==> src/rtl/bgr_ctrl_pkg.sv <==
// Shared types and sizing helpers for the bandgap start-up sequencer.
package bgr_ctrl_pkg;

   typedef enum logic [2:0] {
      IDLE   = 3'd0,
      KICK   = 3'd1,
      SETTLE = 3'd2,
      CHECK  = 3'd3,
      READY  = 3'd4,
      FAULT  = 3'd5
   } bgr_state_t;

   localparam int unsigned RETRY_W = 4;

   function automatic int unsigned max3(input int unsigned a, input int unsigned b,
                                        input int unsigned c);
      int unsigned m;
      m = (a > b) ? a : b;
      return (m > c) ? m : c;
   endfunction

endpackage

==> src/rtl/sync_2ff.sv <==
// Two-flop synchronizer for a single asynchronous level, reset to 0.
module sync_2ff (
   input  logic clk,
   input  logic rst_n,
   input  logic d,
   output logic q
);

   logic meta;

   always_ff @(posedge clk or negedge rst_n) begin
      if (!rst_n) begin
         meta <= 1'b0;
         q    <= 1'b0;
      end else begin
         meta <= d;
         q    <= meta;
      end
   end

endmodule

==> src/rtl/bgr_startup_ctrl.sv <==
// Bandgap start-up sequencer: kicks the core with porst, qualifies vbg_ok,
// retries on loss of regulation and latches a fault once retries run out.
//
//   state  | meaning
//   IDLE   | waiting for en, all outputs low
//   KICK   | porst high, PULSE_CYCLES long
//   SETTLE | porst low, core settling for SETTLE_CYCLES
//   CHECK  | waiting for OK_FILTER consecutive ok_s highs, bounded by TIMEOUT_CYCLES
//   READY  | bgr_ready high, watching for OK_FILTER consecutive ok_s lows
//   FAULT  | retry budget spent, fault high until en drops
module bgr_startup_ctrl
   import bgr_ctrl_pkg::*;
#(
   parameter int unsigned PULSE_CYCLES   = 4,
   parameter int unsigned SETTLE_CYCLES  = 16,
   parameter int unsigned OK_FILTER      = 3,
   parameter int unsigned TIMEOUT_CYCLES = 32,
   parameter int unsigned MAX_RETRIES    = 2
) (
   input  logic               clk,
   input  logic               rst_n,
   input  logic               en,
   input  logic               vbg_ok,
   output logic               porst,
   output logic               bgr_ready,
   output logic               fault,
   output logic [RETRY_W-1:0] retry_cnt
);

   localparam int unsigned PHASE_MAX = max3(PULSE_CYCLES, SETTLE_CYCLES, TIMEOUT_CYCLES);
   localparam int unsigned PH_W      = $clog2(PHASE_MAX + 1);
   localparam int unsigned FLT_W     = $clog2(OK_FILTER + 1);

   // Phase counter runs down to zero; loading N-1 gives an N-cycle phase.
   localparam logic [PH_W-1:0]    PULSE_LD   = PH_W'(PULSE_CYCLES - 1);
   localparam logic [PH_W-1:0]    SETTLE_LD  = PH_W'(SETTLE_CYCLES - 1);
   localparam logic [PH_W-1:0]    TIMEOUT_LD = PH_W'(TIMEOUT_CYCLES - 1);
   localparam logic [FLT_W-1:0]   FLT_TC     = FLT_W'(OK_FILTER);
   localparam logic [RETRY_W-1:0] RETRY_MAX  = RETRY_W'(MAX_RETRIES);

   bgr_state_t       state;
   bgr_state_t       nxt_state;
   logic [PH_W-1:0]  ph_cnt;
   logic [FLT_W-1:0] flt_cnt;
   logic [FLT_W-1:0] flt_inc;
   logic             ok_s;
   logic             accept;
   logic             reject;
   logic             timeout;
   logic             retry_ok;
   logic             retry_take;

   sync_2ff u_sync_ok (
      .clk   (clk),
      .rst_n (rst_n),
      .d     (vbg_ok),
      .q     (ok_s)
   );

   always_comb begin
      flt_inc    = (flt_cnt == FLT_TC) ? flt_cnt : flt_cnt + 1'b1;
      accept     = (state == CHECK) && ok_s && (flt_inc == FLT_TC);
      reject     = (state == READY) && !ok_s && (flt_inc == FLT_TC);
      timeout    = (state == CHECK) && (ph_cnt == '0);
      retry_ok   = (retry_cnt < RETRY_MAX);
      retry_take = 1'b0;
      nxt_state  = state;
      case (state)
         IDLE:    if (en) nxt_state = KICK;
         KICK:    if (ph_cnt == '0) nxt_state = SETTLE;
         SETTLE:  if (ph_cnt == '0) nxt_state = CHECK;
         CHECK: begin
            // Accept outranks a timeout landing on the same cycle.
            if (accept) begin
               nxt_state = READY;
            end else if (timeout) begin
               nxt_state  = retry_ok ? KICK : FAULT;
               retry_take = retry_ok;
            end
         end
         READY: begin
            if (reject) begin
               nxt_state  = retry_ok ? KICK : FAULT;
               retry_take = retry_ok;
            end
         end
         FAULT:   nxt_state = FAULT;
         default: nxt_state = IDLE;
      endcase
      if (!en) begin
         nxt_state  = IDLE;
         retry_take = 1'b0;
      end
   end

   always_ff @(posedge clk or negedge rst_n) begin
      if (!rst_n) begin
         state     <= IDLE;
         ph_cnt    <= '0;
         flt_cnt   <= '0;
         retry_cnt <= '0;
         porst     <= 1'b0;
         bgr_ready <= 1'b0;
         fault     <= 1'b0;
      end else begin
         state     <= nxt_state;
         porst     <= (nxt_state == KICK);
         bgr_ready <= (nxt_state == READY);
         fault     <= (nxt_state == FAULT);

         if (!en)             retry_cnt <= '0;
         else if (retry_take) retry_cnt <= retry_cnt + 1'b1;

         if (nxt_state != state) begin
            case (nxt_state)
               KICK:    ph_cnt <= PULSE_LD;
               SETTLE:  ph_cnt <= SETTLE_LD;
               CHECK:   ph_cnt <= TIMEOUT_LD;
               default: ph_cnt <= '0;
            endcase
         end else if (ph_cnt != '0) begin
            ph_cnt <= ph_cnt - 1'b1;
         end

         // Filter tracks a run of highs in CHECK and a run of lows in READY.
         if (nxt_state != state)                  flt_cnt <= '0;
         else if (state == CHECK)                 flt_cnt <= ok_s ? flt_inc : '0;
         else if (state == READY)                 flt_cnt <= ok_s ? '0 : flt_inc;
         else                                     flt_cnt <= '0;
      end
   end

endmodule

==> config.mk <==
export PLATFORM = asap7
export DESIGN_NAME = bgr_startup_ctrl
export DESIGN_NICKNAME = d
export VERILOG_FILES = /design/src/rtl/bgr_ctrl_pkg.sv /design/src/rtl/sync_2ff.sv /design/src/rtl/bgr_startup_ctrl.sv
export SDC_FILE = /design/constraint.sdc
export NUM_CORES = 1
export LEC_CHECK = 0
export BUFFER_PORTS_ARGS = -buffer_cell BUFx3_ASAP7_75t_R
export CAP_MARGIN = 20
export CORE_MARGIN = 1.5
export CORE_UTILIZATION = 45
export CORNER = BC
export DETAILED_ROUTE_END_ITERATION = 10
export GPL_TIMING_DRIVEN = 0
export PLACE_DENSITY_LB_ADDON = 0.12
export SYNTH_ARGS = -nofsm -noshare
export SYNTH_HDL_FRONTEND = slang
export SYNTH_SLANG_ARGS = --single-unit
==> constraint.sdc <==
# times in ps, capacitances in fF
create_clock -name clk -period 220 [get_ports clk]
set_clock_uncertainty 10 [all_clocks]
set_input_delay 22 -clock clk [delete_from_list [all_inputs] [get_ports clk]]
set_output_delay 22 -clock clk [all_outputs]
set_load 2 [all_outputs]
* Yosys cells after proc, flatten, opt, wreduce, memory -nomap -nowiden *
Index checks and enable logic that the tools add are counted.

operators by class
  reductions and logical operators = 10
  equal/unequal tests = 14
  muxes and demuxes = 24
  $add $sub $neg = 3
  $lt $le $gt $ge = 1

operator list
  operator                                                    number
  two-way mux 3 bit                                           7
  case mux 3 bit (6 select lines)                             1
  case mux 5 bit (3 select lines)                             1
  == test 3 x 2 -> 1 bit, second input constant               4
  == test 3 bit, second input constant                        4
  two-way mux 2 bit                                           6
  two-way mux 6 bit                                           2
  two-way mux 4 bit                                           2
  == test 3 x 1 -> 1 bit, second input constant               2
  logical NOT 6 bit                                           1
  nonzero test 6 bit                                          1
  subtractor 6 x 1 -> 6 bit, second input constant            1
  logical AND 1 bit                                           5
  adder 4 x 1 -> 4 bit, second input constant                 1
  == test 2 bit, second input constant                        2
  less-than comparator 4 x 2 -> 1 bit, second input constant  1
  two-way mux 1 bit                                           4
  logical NOT 3 bit                                           1
  inequality test 3 bit                                       1
  adder 2 x 1 -> 2 bit, second input constant                 1
  inequality test 2 x 1 -> 1 bit, second input constant       1
  case mux 1 bit (2 select lines)                             1
  nonzero test 2 bit                                          1
  logical NOT 1 bit                                           1

storage, ports and cells
  word-level logic and storage cells = 61
  output and inout bits = 7
  bits of input ports = 4
  flip-flop bits (word level) = 20

* Depth between registers and ports, before layout *
Gate-level depths: netlist of run 1.

  word-level depth = 10
  mapped depth = 9
  depth with buffers taken out = 7

* Hierarchy *
A second synthesis of run 1 with hierarchy kept.

second synthesis, totals
  cells, all modules = 119
  area total of the unflattened synthesis = 16.913 um2

by module, submodules not included
  module            times used  area each (um2)  cells an instance
  bgr_startup_ctrl  1           15.965           114
  sync_2ff          1           0.948            5

* Worst setup path before layout of run 1 *
No wires, ideal clock.

  path type = register to register
  start point = register ph_cnt[0]
  end point = register ph_cnt[4]
  stages on the path, launching flop included = 9
  setup time = 14.9 ps
  clock period less this slack = 238.6 ps
  arrival time = 213.7 ps
  path buffers = 1
  slack = -18.6 ps
  cell sequence = DFFASRHQNx1 -> AND5x2 -> NAND2x1 -> OR4x1 -> OA21x2 -> OA211x2 -> BUFx6f -> OR3x2 -> NAND2x1

on the way
  longest elaborated chain between the ends = 9

RTL lines
  element                                                                  RTL line                                                                source
  start: declaration                                                       bgr_startup_ctrl.sv:43                                                  logic [PH_W-1:0] ph_cnt;
  start signal: assignment                                                 bgr_startup_ctrl.sv:122                                                 ph_cnt <= ph_cnt - 1'b1;
  logical NOT 6 bit                                                        bgr_startup_ctrl.sv:64, bgr_startup_ctrl.sv:70, bgr_startup_ctrl.sv:71
  logical AND 1 bit                                                        bgr_startup_ctrl.sv:64                                                  timeout = (state == CHECK) && (ph_cnt == '0);
  two-way mux 3 bit                                                        bgr_startup_ctrl.sv:76                                                  end else if (timeout) begin
  two-way mux 3 bit                                                        bgr_startup_ctrl.sv:74                                                  if (accept) begin
  case mux 3 bit (6 select lines)                                          bgr_startup_ctrl.sv:68                                                  case (state)
  two-way mux 3 bit                                                        bgr_startup_ctrl.sv:90                                                  if (!en) begin
  == test 3 x 2 -> 1 bit / == test 3 x 1 -> 1 bit (equally long branches)  bgr_startup_ctrl.sv:115                                                 case (nxt_state)
  case mux 5 bit (3 select lines)                                          bgr_startup_ctrl.sv:115
  two-way mux 6 bit                                                        bgr_startup_ctrl.sv:114                                                 if (nxt_state != state) begin

Several ways; a longest one is shown, not always the timed one. The select of a mux whose other input is x is not followed.
A chain may end at the register's enable or synchronous reset.

* Worst setup path after layout of run 1 *
  start point = register ph_cnt[1]
  end point = register ph_cnt[4]

The elaborated chain is that of the path after synthesis.

==> results of run 1 <==
[path summary, 6_finish.rpt]
check,endpoint,slack (ps),depth (start not counted)
worst max register to register,ph_cnt[4],-13,7
worst min-delay path,retry_cnt[1],3,3
max in group asynchronous,retry_cnt[3],180,3
min in group asynchronous,ph_cnt[0],5,3
worst min register to register,u_sync_ok.q,22,1
worst max-delay path,ph_cnt[4],-13,7
[where the power goes]
part | switching, uW | internal [uW]
Clock | 38.9 | 18.7
Combinational | 172 | 211
Sequential | 17.9 | 129
Total | 229 | 359
[critical path: cells and delay by family, from the launching register on]
kind	cells	cell delay, ps
and+or+nand+nor	5	101
AOI/OAI and AO/OA	2	56
DFF	1	52
[cells in the final DEF (no fill, tap or decap), types with 4 or more instances in the layout]
master,count
BUFx3,24
DFFASRHQNx1,20
TIEHIx1,20
INVx1,17
AND2x2,11
AND3x1,9
BUFx2,9
NOR2x1,7
NAND2x1,7
OA211x2,5
BUFx6f,4
AO21x2,4
[through the flow]
step | std cells | setup WS (ps) | setup TNS, ps | util
after floorplan | 141 | -17.4 | -59.5 | -
after global placement | 194 | -26.5 | -132 | 0.562
after detailed placement | 194 | -27.7 | -143 | 0.562
after CTS | 218 | -14.6 | -77.0 | 0.618
after global routing | 218 | -16.6 | -116 | 0.617
final | 218 | -13.4 | -86.3 | 0.617
[registers in the layout, summed over array words and instances (netlist names)]
register and count:
bgr_ready 1, fault 1, flt_cnt 2, ph_cnt 6, porst 1, retry_cnt 4, state 3, u_sync_ok.meta 1
u_sync_ok.q 1
[kinds of logic (layout without fill, tap and decap cells)]
family | count (synthesis) | in the layout | share of synthesized area
and+or+nand+nor | 49 | 49 | 0.267
buffers and inverters | 26 | 59 | 0.113
AOI/OAI and AO/OA | 23 | 23 | 0.154
DFF | 20 | 20 | 0.436
xor gates and xnor gates | 3 | 3 | 0.0276
other | 1 | 20 | 0.00251
[area by class of cell]
class	instances	area, um2	area share
repair buffers	31	2.68	0.119
flip-flops and latches	20	7.58	0.336
well taps	44	1.28	0.0569
clock buffers	3	0.219	0.00970
plain buffers	5	0.904	0.0401
inverters	20	0.948	0.0420
multi-input cells	75	8.06	0.357
tie cells	20	0.875	0.0388
[layer usage]
layer,wire length [um],up-vias,part of all wire,track usage
M4,15,14,0.048,0.0104
M6,0,0,0,0
M1,-,490,-,-
M3,165,42,0.53,0.103
M5,12,0,0.038,0.0196
M2,119,690,0.38,0.0967
M7,0,-,0,0
[what timing repair did]
item	4_1_cts	5_1_grt
endpoints found under the hold margin	27	0
setup buffers	15	1
endpoints found under the setup margin	10	9
hold buffers	6	0
pin swaps	10	3
resized for setup	1	0
==> metrics.md, run 1 <==
| Metric | Value |
|---|---|
| Average size of a mapped cell | 0.143 um2 |
| Die span in y | 9.22 um |
| Register area share after synthesis | 0.436 |
| Crit path DAT | 244 ps |
| First drt pass iteration count | 3 |
| Cells after Synth | 122 |
| Sink Count | 20 |
| Iter 0 DRT Violations | 22 |
| Area contributors post-synth | DFFASRHQNx1 (44%), AND2x2 (5.5%), AND3x1 (4.5%) |
| Critical path peak fanout | 8 |
| Slowest stage delay, CP | 52 ps |
| Vias in the first global route | 1208 |
| Vias post-DR | 1236 |
| Filler cells | 197 |
| CTS HTree Levels | 1 |
| Worst-Margin Slew | 64.3 ps |
| Biggest area consumer among synthesized cells | DFFASRHQNx1 |
| Syn Std Cell Area | 17.4 um2 |
| Largest net degree at the start of global routing | 21 |
| Final instance area | 22.6 um2 |
| Ys async rst share | 1.00 |
| CP max stage cell | DFFASRHQNx1 |
| Post-Place Cell Area | 20.6 um2 |
| Final HPWL DP | 224 um |
| Layout cell share with drive strength beyond 1 | 0.437 |
| TritonCTS clock tree | built |
| Drt total wl | 313 um |
| # rows | 22 |
| Clock Tree Root | BUFx2 |
| RSZ-0062 raised after global routing | true |
| RD Place Congestion | 0.459 |
| Clk slew on worst S/H paths | 24 ps |
| Final ANT Viol Nets | 0 |
| Crit-path cells | AND4x2 -> NAND2x1 -> AO22x1 -> OR4x1 -> OA211x2 -> OR3x2 -> NAND2x1 |
| Max-cap viol count | 0 |
| Total track usage | 0.0476 |
| Synth Flop Type | DFFASRHQNx1 |
| Pins Over Slew Limit | 0 |
| Hold crit path type | in -> reg |
| Yosys top cell area share | 0.436 |
| LEAKAGE | 0.0129 uW |
| Worst VDD drop | 5930 uV |
| Starting Density | 0.476 |
| Netlist cell types | 32 |
| Clock Latency Late Sink | 33 ps |
| Origin of the worst setup path | ph_cnt[1] |
| IO Port Bufs | 9 |
| Setup violations, final | 8 |
| Number of warnings issued by yosys | 1 |
| Ant diodes | 0 |
| WS Path Type | reg -> reg |
| Outcome | finished with violations |
| P&R area growth vs syn | 29.6% |
| Worst hold slack | 3.21 ps |
| Fin. Hold Viols | 0 |
| Tmin final | 233 ps |
| Congestion Overflow GR | 0 |
| Power density over cell area | 26000 mW/mm2 |
| Vias per Instance | 5.67 |
| TritonCTS buffer count | 3 |
| Die Width | 9.22 um |
| Failing checks | negative setup slack |
| Worst setup margin | -13.4 ps |
| Cell with the most instances after synthesis | DFFASRHQNx1 |
| Critical Path Start Type | register |
| DRC errors left | 0 |
| Crit-path most repeated cell | NAND2x1 |
| Core Area | 36.6 um2 |
| Hold path start | en |
| Origin of the critical flop-to-flop path | ph_cnt[1] |
| Slew margin rel. | 0.799 |
| First-pass GRT wire length | 526 um |
| Die ar. | 85.0 um2 |
| Wire per inst | 1.44 um |
| Final nets | 180 |
| Commonest cells in the netlist | DFFASRHQNx1 (20), INVx1 (17), AND2x2 (11) |
| Crit path capture type | register |
| Worst EP required | 231 ps |
| Max clock buf depth | 2 |
| Top-Level Pins | 11 |
| Pwr Total | 588 uW |
| Tcrit/Tclk final | 1.06 |
| Seq cells post-synth | 20 |
| Max Fclk | 4.28 GHz |
Power figures use the tool's default switching activity.
==> run 2, diff against run 1 <==
--- a/config.mk
+++ b/config.mk
@@ -16,3 +16,4 @@
 export SYNTH_ARGS = -nofsm -noshare
 export SYNTH_HDL_FRONTEND = slang
 export SYNTH_SLANG_ARGS = --single-unit
+export TNS_END_PERCENT = 1
==> metrics.md, run 2 (synthesis results as in run 1) <==
| Metric | Value |
|---|---|
| First-pass GRT wire length | 523 um |
| Max reg flops | 6 |
| Iter 0 DRT Violations | 19 |
| Vias in the first global route | 1157 |
| Worst setup margin | -18.0 ps |
| Tcrit/Tclk final | 1.08 |
| TritonCTS buffer count | 3 |
| Fin. Hold Viols | 0 |
| # rows | 22 |
| Worst-Margin Slew | 64.5 ps |
| Core Area | 36.6 um2 |
| P&R area growth vs syn | 29.8% |
| CTS HTree Levels | 1 |
| Layout cell share with drive strength beyond 1 | 0.440 |
| Slowest stage delay, CP | 54 ps |
| Die Width | 9.22 um |
| Crit-path cells | AND4x2 -> NAND2x1 -> AO22x1 -> OR4x1 -> OA211x2 -> BUFx6f -> OR3x2 -> NAND2x1 |
| Sink Count | 20 |
| Total track usage | 0.0468 |
| Max clock buf depth | 2 |
| Max Fclk | 4.20 GHz |
| Final ANT Viol Nets | 0 |
| WS Path Type | reg -> reg |
| Wire per inst | 1.44 um |
| Top-Level Pins | 11 |
| DP Worst Slack | -28.0 ps |
| Drt total wl | 315 um |
| Worst hold slack | 2.86 ps |
| Critical path peak fanout | 5 |
| Vias per Instance | 5.72 |
| Pwr Total | 593 uW |
| Outcome | finished with violations |
| Crit path DAT | 252 ps |
| DRC errors left | 0 |
| Die ar. | 85.0 um2 |
| RD Place Congestion | 0.482 |
| Setup violations, final | 9 |
| Clock Latency Late Sink | 35 ps |
| Pins Over Slew Limit | 0 |
| Final nets | 181 |
| Final setup TNS | -101 ps |
| Commonest non-fill, non-tap cells in the layout | BUFx3 (22), DFFASRHQNx1 (20), TIEHIx1 (20) |
| TritonCTS clock tree | built |
| RSZ-0062 raised after global routing | true |
| Commonest non-fill, non-tap cell in the layout | BUFx3 |
| Clk slew on worst S/H paths | 25 ps |
| Worst VDD drop | 6060 uV |
| IO Port Bufs | 9 |
| Critical Path Start Type | register |
| Biggest register | ph_cnt |
| First drt pass iteration count | 3 |
| Filler cells | 210 |
| Fin util | 0.618 |
| Max-cap viol count | 0 |
| Crit path buffers/inverters | 1 |
| CP max stage cell | DFFASRHQNx1 |
| LEAKAGE | 0.0128 uW |
| Vias post-DR | 1253 |
| Final HPWL DP | 215 um |
| Clock Tree Root | BUFx2 |
| Crit path capture type | register |
| Ant diodes | 0 |
| Largest regs | ph_cnt (6), retry_cnt (4), state (3) |
| Congestion Overflow GR | 0 |
| Crit-path most repeated cell | NAND2x1 |
| Top delay family on crit path | simple AND/OR/NAND/NOR gates |
| Starting Density | 0.476 |
| Tmin final | 238 ps |
| Largest net degree at the start of global routing | 21 |
| Slew margin rel. | 0.798 |
| R2R setup slack | -18 ps |
| Worst EP required | 234 ps |
| Failing checks | negative setup slack |
| Power density over cell area | 26200 mW/mm2 |
| Die span in y | 9.22 um |
| Hold crit path type | in -> reg |
-- run 2: worst paths after layout --
check                                from           end  cells after the start
max                             ph_cnt[2]     ph_cnt[4]                      8
min                                    en  retry_cnt[1]                      3
max reg2reg                     ph_cnt[2]     ph_cnt[4]                      8
min reg2reg                u_sync_ok.meta   u_sync_ok.q                      1
max in group asynchronous           rst_n  retry_cnt[2]                      3
min in group asynchronous           rst_n     ph_cnt[1]                      3
-- run 2: metal layers --
layer	global-route usage	share of wire	routed length (um)	up-vias
M7	0	0	0	-
M6	0	0	0	0
M5	0.0142	0.022	7	0
M4	0.0146	0.051	16	11
M3	0.0905	0.50	157	45
M2	0.108	0.43	134	705
M1	-	-	-	492
-- run 2: metrics by stage --
stage	cell area, um2	std cells
5_1_grt	22.6	219
6_report	22.6	219
2_1_floorplan	18.3	141
4_1_cts	22.3	216
3_5_place_dp	20.4	194
3_3_place_gp	20.4	194
-- run 2: power by group --
part	total, uW	leakage, uW	switching (uW)	internal, uW
clock	58.9	0.000130	40.1	18.7
sequential	149	0.00210	19.4	129
combinational	386	0.0106	172	213
-- run 2: layout make-up --
type | count | area, um2 | share of cell area
Inverter | 20 | 0.948 | 0.0419
Timing Repair Buffer | 31 | 2.58 | 0.114
Tie cell | 20 | 0.875 | 0.0387
Multi-Input combinational cell | 75 | 8.06 | 0.357
Clock buffer | 3 | 0.219 | 0.00968
Sequential cell | 20 | 7.58 | 0.335
Tap cell | 44 | 1.28 | 0.0568
Buffer | 6 | 1.05 | 0.0465
-- run 2: worst min-delay path, delay by kind of cell --
family                 cells  cell delay, ps
AOI/OAI and AO/OA          1              12
buffers and inverters      2              26
-- run 2: what timing repair did --
item                       in CTS  in global routing
gates cloned                    1                  0
pin swaps                      10                  6
setup endpoints to repair      10                 10
gates resized for setup         3                  0
hold buffers                    9                  0
hold endpoints to repair       27                  0
setup buffers                   9                  3
==> run 3, diff against run 2 <==
--- a/config.mk
+++ b/config.mk
@@ -7,7 +7,6 @@
 export LEC_CHECK = 0
 export BUFFER_PORTS_ARGS = -buffer_cell BUFx3_ASAP7_75t_R
 export CAP_MARGIN = 20
-export CORE_MARGIN = 1.5
 export CORE_UTILIZATION = 45
 export CORNER = BC
 export DETAILED_ROUTE_END_ITERATION = 10
==> metrics.md, run 3 (synthesis results as in run 1) <==
| Metric | Value |
|---|---|
| Vias post-DR | 1222 |
| Congestion Overflow GR | 0 |
| Core Area | 36.6 um2 |
| Drt total wl | 290 um |
| Clock Latency Late Sink | 34 ps |
| Outcome | finished with violations |
| TritonCTS clock tree | built |
| Final ANT Viol Nets | 0 |
| Tcrit/Tclk final | 1.09 |
| Largest net degree at the start of global routing | 21 |
| RD Place Congestion | 0.483 |
| First-pass GRT wire length | 481 um |
| Pwr Total | 591 uW |
| Fin. Hold Viols | 0 |
| Hold path start | en |
| Final nets | 176 |
| Ant diodes | 0 |
| Clk slew on worst S/H paths | 23 ps |
| Slew margin rel. | 0.796 |
| Final HPWL DP | 198 um |
| Crit path DAT | 254 ps |
| Max Fclk | 4.16 GHz |
| WS Path Type | reg -> reg |
| First drt pass iteration count | 2 |
| Vias per Instance | 5.71 |
| Die span in y | 8.22 um |
| Worst-Margin Slew | 65.4 ps |
| Top-Level Pins | 11 |
| Vias in the first global route | 1069 |
| Hold Path Cell Cnt | 3 |
| Hold crit path type | in -> reg |
| Worst VDD drop | 5540 uV |
| Commonest non-fill, non-tap cells in the layout | DFFASRHQNx1 (20), TIEHIx1 (20), INVx1 (17) |
| Biggest register | ph_cnt |
| TritonCTS buffer count | 3 |
| Worst setup margin | -20.5 ps |
| Max-cap viol count | 0 |
| RSZ-0062 raised after global routing | true |
| Wire per inst | 1.36 um |
| Max clock buf depth | 2 |
| Post-Place Cell Area | 20.4 um2 |
| Failing checks | negative setup slack |
| Worst Reg2Reg Path Length in Cells | 8 |
| Total track usage | 0.0560 |
| Worst EP required | 234 ps |
| Final setup TNS | -102 ps |
| Largest regs | ph_cnt (6), retry_cnt (4), state (3) |
| # rows | 22 |
| Die Width | 8.22 um |
| Critical path peak fanout | 5 |
| Setup violations, final | 8 |
| Die ar. | 67.6 um2 |
| Pins Over Slew Limit | 0 |
| Clock Tree Root | BUFx2 |
| Starting Density | 0.476 |
| DP Worst Slack | -28.0 ps |
| Iter 0 DRT Violations | 30 |
| P&R area growth vs syn | 28.0% |
| IO Port Bufs | 9 |
| Critical Path Start Type | register |
| Crit path capture type | register |
| Max reg flops | 6 |
| CTS HTree Levels | 1 |
| Tmin final | 241 ps |
| LEAKAGE | 0.0123 uW |
| Origin of the worst setup path | ph_cnt[1] |
| Power density over cell area | 26500 mW/mm2 |
| Layout cell share with drive strength beyond 1 | 0.424 |
| DRC errors left | 0 |
| Origin of the critical flop-to-flop path | ph_cnt[1] |
| Final instance area | 22.3 um2 |
| Sink Count | 20 |
## run 3: cell types whose count changed in the layout (fill, tap and decap cells not counted)
cell | previous run | this run
BUFx6f | 4 | 5
AND2x4 | 0 | 1
AND2x2 | 11 | 10
BUFx3 | 22 | 16
## run 3: routing by layer
metal	routed length, um	GRT usage
M4	20	0.0160
M5	7	0.0200
M3	140	0.110
M7	0	0
M2	121	0.129
M6	0	0
## run 3: timing repair
action | 4_1_cts | 5_1_grt
hold buffers | 9 | 0
pin swaps | 13 | 5
setup buffers | 5 | 2
endpoints found under the setup margin | 10 | 10
resized for setup | 5 | 1
gates cloned | 1 | 0
hold endpoints to repair | 28 | 0
## run 3: stage by stage
| step | utilization | hold slack, ps | std cells |
|---|---|---|---|
| after global routing | 0.609 | 1.52 | 214 |
| final | 0.609 | 2.44 | 214 |
| after floorplan | - | -4.90 | 141 |
| after global placement | 0.557 | 12.2 | 194 |
| after CTS | 0.604 | 1.68 | 212 |
| after detailed placement | 0.557 | 12.2 | 194 |
## run 3: path summary, 6_finish.rpt
kind	to	slack (ps)
max in group asynchronous	u_sync_ok.q	179
min in group asynchronous	porst	5
min	retry_cnt[1]	2
max	ph_cnt[4]	-21
min reg2reg	u_sync_ok.q	22
max reg2reg	ph_cnt[4]	-21
## run 3: area by class of cell
| class | count | area (um2) |
|---|---|---|
| fillers | 190 | 14.3 |
| multi-input cells | 75 | 8.12 |
| flip-flops and latches | 20 | 7.58 |
| repair buffers | 26 | 2.20 |
| well taps | 44 | 1.28 |
| plain buffers | 6 | 1.05 |
| inverters | 20 | 0.948 |
| tie cells | 20 | 0.875 |
| clock buffers | 3 | 0.219 |
## run 3: power by group
group / total [uW] / internal, uW / switching, uW / leakage, uW
Sequential: 151 / 129 / 21.7 / 0.00210
Clock: 58.6 / 18.7 / 39.9 / 0.000130
Combinational: 382 / 214 / 168 / 0.0101
## run 3: critical path, cell delays in order, from the launching register on
cell and delay [ps]:
DFFASRHQNx1 57, AND4x2 31, NAND2x1 9, AO22x1 19, OR4x1 25, OA211x2 30, BUFx6f 16, OR3x2 24
NAND2x1 8
